### src/rtl/mux2_arb_pkg.sv
// Shared types, request indices and sizing helpers for the two-requester
// burst arbiter and its mux datapath.
package mux2_arb_pkg;

   typedef enum logic {
      IDLE  = 1'b0,
      GRANT = 1'b1
   } arb_state_e;

   localparam logic REQ0 = 1'b0;
   localparam logic REQ1 = 1'b1;

   // One extra bit over clog2 so MAX_BURST=1 still gets a 1-bit counter.
   function automatic int unsigned beat_cnt_width(input int unsigned max_burst);
      return $clog2(max_burst) + 1;
   endfunction

endpackage : mux2_arb_pkg

### src/rtl/two_to_one_mux_dp.sv
// Parameterised 2:1 data-flow multiplexer; select REQ1 picks b_i, else a_i.
module two_to_one_mux_dp
   import mux2_arb_pkg::*;
#(
   parameter int unsigned DATA_W = 8
) (
   input  logic              sel_i,
   input  logic [DATA_W-1:0] a_i,
   input  logic [DATA_W-1:0] b_i,
   output logic [DATA_W-1:0] y_o
);

   assign y_o = (sel_i == REQ1) ? b_i : a_i;

endmodule : two_to_one_mux_dp

### src/rtl/mux2_rr_arbiter.sv
// Round-robin burst arbiter sharing one 2:1 valid/ready mux between two requesters.
// Define MUX2_ARB_FIXED_PRIO_EN to make requester 0 always win contention.
module mux2_rr_arbiter
   import mux2_arb_pkg::*;
#(
   parameter int unsigned DATA_W    = 8,
   parameter int unsigned MAX_BURST = 4
) (
   input  logic              clk,
   input  logic              rst,
   input  logic              in0_valid,
   input  logic [DATA_W-1:0] in0_data,
   output logic              in0_ready,
   input  logic              in1_valid,
   input  logic [DATA_W-1:0] in1_data,
   output logic              in1_ready,
   output logic              out_valid,
   output logic [DATA_W-1:0] out_data,
   input  logic              out_ready,
   output logic              sel,
   output logic              busy
);

   localparam int unsigned    CNT_W     = beat_cnt_width(MAX_BURST);
   localparam logic [CNT_W-1:0] LAST_BEAT = CNT_W'(MAX_BURST - 1);

   arb_state_e       state_q;
   logic             sel_q;
   logic             prio_q;
   logic             busy_q;
   logic [CNT_W-1:0] beat_cnt_q;

   logic sel_d;
   logic prio_d;
   logic granted_c;
   logic g_valid_c;
   logic xfer_c;
   logic last_c;
   logic release_c;

   // Valid/ready steering toward the granted requester, plus arbitration decode.
   always_comb begin
      granted_c = 1'b0;
      g_valid_c = 1'b0;
      out_valid = 1'b0;
      in0_ready = 1'b0;
      in1_ready = 1'b0;
      xfer_c    = 1'b0;
      last_c    = 1'b0;
      release_c = 1'b0;
      sel_d     = REQ0;
      prio_d    = prio_q;

      granted_c = (state_q == GRANT);
      g_valid_c = (sel_q == REQ1) ? in1_valid : in0_valid;
      out_valid = granted_c & g_valid_c;
      in0_ready = granted_c & (sel_q == REQ0) & out_ready;
      in1_ready = granted_c & (sel_q == REQ1) & out_ready;
      xfer_c    = out_valid & out_ready;
      last_c    = (beat_cnt_q == LAST_BEAT);
      // A dropped valid ends the burst even if the beat limit was not reached.
      release_c = granted_c & (~g_valid_c | (xfer_c & last_c));

      if (in0_valid && in1_valid) begin
         sel_d = prio_q;
      end else if (in1_valid) begin
         sel_d = REQ1;
      end else begin
         sel_d = REQ0;
      end

`ifdef MUX2_ARB_FIXED_PRIO_EN
      prio_d = REQ0;
`else
      prio_d = ~sel_q;
`endif
   end

   // Grant FSM with select, priority and beat counter.
   always_ff @(posedge clk or posedge rst) begin
      if (rst) begin
         state_q    <= IDLE;
         sel_q      <= REQ0;
         prio_q     <= REQ0;
         busy_q     <= 1'b0;
         beat_cnt_q <= '0;
      end else begin
         case (state_q)
            IDLE: begin
               if (in0_valid || in1_valid) begin
                  state_q    <= GRANT;
                  busy_q     <= 1'b1;
                  sel_q      <= sel_d;
                  beat_cnt_q <= '0;
               end
            end
            GRANT: begin
               if (release_c) begin
                  state_q    <= IDLE;
                  busy_q     <= 1'b0;
                  prio_q     <= prio_d;
                  beat_cnt_q <= '0;
               end else if (xfer_c) begin
                  beat_cnt_q <= beat_cnt_q + CNT_W'(1);
               end
            end
            default: begin
               state_q <= IDLE;
               busy_q  <= 1'b0;
            end
         endcase
      end
   end

   two_to_one_mux_dp #(
      .DATA_W (DATA_W)
   ) u_mux (
      .sel_i (sel_q),
      .a_i   (in0_data),
      .b_i   (in1_data),
      .y_o   (out_data)
   );

   assign sel  = sel_q;
   assign busy = busy_q;

endmodule : mux2_rr_arbiter

### config.mk
export PLATFORM = ihp-sg13g2
export DESIGN_NAME = mux2_rr_arbiter
export DESIGN_NICKNAME = d
export VERILOG_FILES = /design/src/rtl/mux2_arb_pkg.sv /design/src/rtl/two_to_one_mux_dp.sv /design/src/rtl/mux2_rr_arbiter.sv
export SDC_FILE = /design/constraint.sdc
export NUM_CORES = 1
export LEC_CHECK = 0
export ABC_CLOCK_PERIOD_IN_PS = 2400
export BUFFER_PORTS_ARGS = -buffer_cell sg13g2_buf_4
export CAP_MARGIN = 40
export CORE_AREA = 20 20 83 86
export DETAILED_ROUTE_END_ITERATION = 16
export DIE_AREA = 0 0 103 106
export PLACE_DENSITY = 0.43
export RECOVER_POWER = 100
export SYNTH_ARGS = -nofsm -noshare
export SYNTH_HDL_FRONTEND = slang
export SYNTH_SLANG_ARGS = --single-unit
### constraint.sdc
create_clock -name clk -period 2.4 [get_ports clk]
set_clock_uncertainty 0.15 [all_clocks]
set_input_delay 0.24 -clock clk [delete_from_list [all_inputs] [get_ports clk]]
set_output_delay 0.24 -clock clk [all_outputs]
set_load 0.03 [all_outputs]
==> results of run 1 <==
worst reg2reg max path: stages, from the launching register on:
cell and delay, ps:
dfrbpq_1 290, buf_1 210, inv_1 90, o21ai_1 100, nand4_1 90
flip-flops by register name, indices dropped and copies added (netlist names):
register	flops
sel	1
granted_c	1
prio_q	1
beat_cnt_q	3
busy	1
worst max path at each step:
stage	cells after the start	slack [ps]	end
6_report	4	970	in1_ready
2_1_floorplan	2	1240	in0_ready
3_5_place_dp	4	1130	in1_ready
5_1_grt	4	830	in1_ready
4_1_cts	4	960	in1_ready
3_3_place_gp	4	1150	in1_ready
cells in the mapped netlist:
library cell / number
dfrbpq_1: 7
nor3_1: 4
and2_1: 2
nor2_1: 3
a22oi_1: 1
inv_1: 9
a21oi_1: 2
buf_2: 1
nand4_1: 5
nand3_1: 4
or4_1: 1
nand2_1: 4
mux2_1: 9
o21ai_1: 6
buf_8: 1
per-layer routing:
metal,routed length [µm],global-route usage,share of wire
Metal5,0,0,0
Metal3,748,0.0411,0.30
Metal4,12,0,0.0047
Metal2,1770,0.107,0.70
per-stage QoR:
stage | setup WS [ps] | cell area [µm²]
6_report | 967 | 1280
5_1_grt | 833 | 1280
2_1_floorplan | 1240 | 882
4_1_cts | 961 | 1380
3_5_place_dp | 1130 | 1340
3_3_place_gp | 1150 | 1340
power by group through the flow:
stage               clock network (µW)  logic [µW]  registers, µW
finish                            54.8         271            239
global route                      62.2         296            245
CTS                               55.4         324            241
detailed placement                   0         321            244
global placement                     0         324            242
floorplan                            0         198            246
cell type report:
type | count | share of cell area
Timing Repair Buffer | 35 | 0.312
Inverter | 9 | 0.0382
Clock inverter | 1 | 0.00425
Sequential cell | 7 | 0.268
Multi-Input combinational cell | 41 | 0.357
Clock buffer | 3 | 0.0212
cells by family after synthesis:
| logic type | Yosys count | synth area share |
|---|---|---|
| muxes | 9 | 0.185 |
| buffers and inverters | 11 | 0.0926 |
| AOI/OAI and AO/OA | 9 | 0.0946 |
| and+or+nand+nor | 23 | 0.239 |
| DFF | 7 | 0.389 |
==> impl_results.md, run 1 <==
- Max-fanout violation count: 0
- RSZ-0062 raised after global routing: no
- GRT Util Overall: 0.0344
- Status: finished clean
- Post-CTS setup buffer count: 0
- VDD IR max: between 2 and 3 mV
- Period utilisation layout: 0.597
- FF-to-FF path depth: 4
- Sw Pwr: around 220 µW
- Number of global-route vias before repair: between 500 and 600
- Slowest-stage cell, CP: dfrbpq_1
- Die Wd: between 100 and 150 µm
- Via count: 516
- Combinational power share: 0.479
- Layout cell share with drive strength beyond 1: 0.229
- Setup TNS Final: 0 ps
- Ant diodes: 0
- Io pins: 34
- Routed Antenna Nets: 0
- FF-to-FF End: prio_q
- Tap cell count: 0
- Maximum clock insertion buffer count: 2
- Clock Sinks: 7
- First-pass GRT wire length: 3900 µm
- Seq. cell area: approximately 340 µm²
- Top cell type's share of synthesized area: 0.389
- Reg2reg setup slack: about 1300 ps
- Worst-Skew Late Latency: ~160 ps
- Clock Tree Root: buf_2
- Flop pwr share: 0.424
- Largest net degree at the start of global routing: 9
- Core box area: about 0.0038 mm²
- Dpl cells: 92
- Worst Path Required: 2010 ps
- Beginning of the critical path: sel
- DR DRC count: 0
- Cts bufs inserted: 3
- Delay-heaviest family, CP: buffers and inverters
- Max-slew violations: 0
- Sw frac: 0.389
- Final setup vio count: 0
- Hold Startpoint: in1_valid
- Synth Cell Area: 882 µm²
- CP max FO: 8
- WL/cell: around 26 µm
- CTS resizes: 0
- Sink of the worst hold path: sel
- Power Internal: about 340 µW
- WHS Path Cells: 3
- Die Y: between 100 and 150 µm
- Cell Count, Final, Fillers Out: 96
- Vias per inst: between 5 and 6
- Critical path arrival: around 1000 ps
- Nets: 118
- Tot Pwr: 565 µW
- Finished Core Util: 0.339
- CP cell instances: buf_1, inv_1, nor3_1, buf_1
- Antenna violations before repair: 0
- Area contributors post-synth: dfrbpq_1 (39%), mux2_1 (19%), nand4_1 (6.2%)
- First-pass DRT Iterations: 4
- Seq/Total Area, Yosys: 0.389
- Most frequent cells in the layout: buf_4 (19), buf_1 (15), inv_1 (10), mux2_1 (9), dfrbpq_1 (7)
- Gate Count Post-Synth: 59
- Syn_nets: 80
- Critical path endpoint category: output port
- Avg Cell Area, Syn: approximately 15 µm²
- Fill count: between 200 and 300
- Multi-input gate area: about 460 µm²
- RePlAce Congestion: around 0.47
- Hold Vio Cnt, Final: 0
- Post-DP HPWL: 2200 µm
- Crit path largest cell delay: approximately 290 ps
- LEAKAGE: around 0.16 µW
- I/O Buffers: 33
- Post-synth cell types: 15
- Clk slew on worst S/H paths: approximately 50 ps
- H-tree levels: 1
- Grt ovf: 0
- Fmax achieved: around 700 MHz
- Fin Hold WS: ~130 ps
- Syn-to-layout area delta: 45.3%
- Commonest non-fill, non-tap cell in the layout: buf_4
- Initial Util: 0.234
- Power Dens Cells: between 400 and 500 mW/mm²
- Hold buffers post-CTS: 0
- Clock power share: 0.097
- Worst r2r src: sel
- Die ar.: between 0.01 and 0.015 mm²
- Startpoint types: flop
- MaxCap Viol Count: 0
- Worst Path Buf+Inv: 3
- HP Class: input port to flop
- Ys Warns: 1
- Post-synth top area cell: dfrbpq_1
- CTS tree: built
- WS Path Type: flop to output port
- Std-Cell Rows: 16
- Max_slew headroom: 0.897
- Starting DRC count in detailed routing: 24
- Detailed-route wire length: around 2500 µm
- Cell repeated most along the worst path: buf_1
- Final min period: ~1400 ps
- Register bit count reported by yosys: 7
- Least-Margin Pin Slew: roughly 260 ps
Note: power is estimated with default switching activity, not from simulation.
==> run 2, diff against run 1 <==
ABC_CLOCK_PERIOD_IN_PS = 1320   (was 2400)
clock period = 1.32 ns   (was 2.4 ns; I/O delays follow)
==> run 2 against run 1 <==
Net effect: via count is 2.5% higher; critical path type unchanged; non-clock buffer count increased by 1; register-to-register slack worse by 1000 ps; flip-flop and latch count did not move; combinational power increased by 90%; clock-buffer cell count unchanged.
==> impl_results.md, run 2 (synthesized netlist as in run 1, its figures left out) <==
- Status: finished clean
- Commonest non-fill, non-tap cell in the layout: buf_4
- DP Worst Slack: 311 ps
- CP max FO: 7
- Layout cell share with drive strength beyond 1: 0.268
- Initial Util: 0.234
- GRT Util Overall: 0.0352
- Crit path largest cell delay: about 250 ps
- Cts bufs inserted: 3
- Worst-Skew Late Latency: 150 ps
- Metal2 wire length: roughly 1800 µm
- Nets: approximately 120
- Least-Margin Pin Slew: 260 ps
- Reg2reg setup slack: about 310 ps
- Critical path endpoint category: output port
- Cell repeated most along the worst path: buf_1
- Metal2 GRT Util: 0.108
- CTS tree: built
- Maximum clock insertion buffer count: 2
- Ant diodes: 0
- Area after DPL: between 0.001 and 0.0015 mm²
- Die Wd: between 100 and 150 µm
- Power Dens Cells: roughly 800 mW/mm²
- Hold Vio Cnt, Final: 0
- PnR worst setup slack: 124 ps
- Grt peak-use layer: Metal2
- Tap cell count: 0
- CP cell instances: buf_1, mux2_1, buf_1
- Most frequent cells in the layout: buf_4 (20), buf_1 (12), inv_1 (10), mux2_1 (9), dfrbpq_1 (7)
- Fmax achieved: 836 MHz
- Core box area: approximately 0.0038 mm²
- Post-DP HPWL: approximately 2200 µm
- Starting DRC count in detailed routing: 19
- Die ar.: ~0.011 mm²
- DR DRC count: 0
- Syn-to-layout area delta: 47.5%
- Via count: approximately 530
- WS Path Type: flop to output port
- Worst Path Buf+Inv: 2
- Largest register FFs: 3
- Grt ovf: 0
- Setup TNS Final: 0 ps
- Dpl cells: 93
- Vias per inst: 5.45
- Metal4 GRT Util: 0
- Hold buffers post-CTS: 0
- VDD IR max: between 4 and 5 mV
- Slowest-stage cell, CP: dfrbpq_1
- Io pins: 34
- Metal3 Usage GRT: 0.0428
- Worst Path Required: 1040 ps
- Clk slew on worst S/H paths: around 50 ps
- Max-fanout violation count: 0
- Metal4 wire length: around 2 µm
- First-pass GRT wire length: ~4000 µm
- First-pass DRT Iterations: 2
- Std-Cell Rows: 16
- Critical path arrival: 910 ps
- RePlAce Congestion: 0.469
- H-tree levels: 1
- Largest reg by FF count: beat_cnt_q
- Tot Pwr: between 1000 and 1500 µW
- Startpoint types: flop
- Die Y: 106 µm
- WL/cell: around 27 µm
- Max_slew headroom: 0.896
- Delay-heaviest family, CP: buffers and inverters
- HP Class: input port to flop
- Clock Sinks: 7
- Cell Count, Final, Fillers Out: 97
- Clock Tree Root: buf_2
- Antenna violations before repair: 0
- Final setup vio count: 0
- Max-slew violations: 0
- RSZ-0062 raised after global routing: no
- Final min period: between 1000 and 1500 ps
- Detailed-route wire length: about 2600 µm
- Routed Antenna Nets: 0
- Largest net degree at the start of global routing: 8
- Number of global-route vias before repair: between 500 and 600
- MaxCap Viol Count: 0
- Routed wl Metal3: between 700 and 800 µm
- Post-CTS setup buffer count: 0
- Final design area excluding fillers: 0.00130 mm²
- LEAKAGE: approximately 0.16 µW
- CTS resizes: 0
- Period utilisation layout: 0.906
- I/O Buffers: 33
## run 2: changes by cell type in the layout (fill, tap and decap cells not counted)
cell and change:
buf_1 -3, buf_4 +1, buf_2 +3
## run 2: path summary, 6_finish.rpt
| path | startpoint | endpoint | cells after the start |
|---|---|---|---|
| max | sel | out_data[4] | 3 |
| min reg2reg | busy | busy | 2 |
| max in group asynchronous | rst | prio_q | 2 |
| max reg2reg | beat_cnt_q[0] | prio_q | 3 |
| min | in1_valid | sel | 3 |
| min in group asynchronous | rst | beat_cnt_q[1] | 2 |
## run 2: where the power goes
part | internal (µW) | switching, µW
sequential | 385 | 45.9
combinational | 211 | 303
clock | 47.2 | 50.5
total | 644 | 400
## run 2: worst min-delay path, cell delays in order
cell     delay [ps]
buf_4            70
a21oi_1          70
nor2_1           40
## run 2: per-layer routing
| layer | share of wire | up-vias |
|---|---|---|
| Metal1 | - | 288 |
| Metal2 | 0.69 | 239 |
| Metal3 | 0.31 | 2 |
| Metal4 | 0.00078 | 0 |
| Metal5 | 0 | - |
## run 2: stage by stage
stage,hold slack (ps),util
5_1_grt,20.7,0.345
3_5_place_dp,140,0.358
3_3_place_gp,151,0.358
2_1_floorplan,102,-
6_report,29.4,0.345
4_1_cts,29.3,0.366
## run 2: cell type report
type                            count  area [µm²]
Timing Repair Buffer               36         419
Clock buffer                        3        27.2
Sequential cell                     7         343
Inverter                            9        49.0
Clock inverter                      1        5.44
Multi-Input combinational cell     41         457
Fill cell                         271        2470
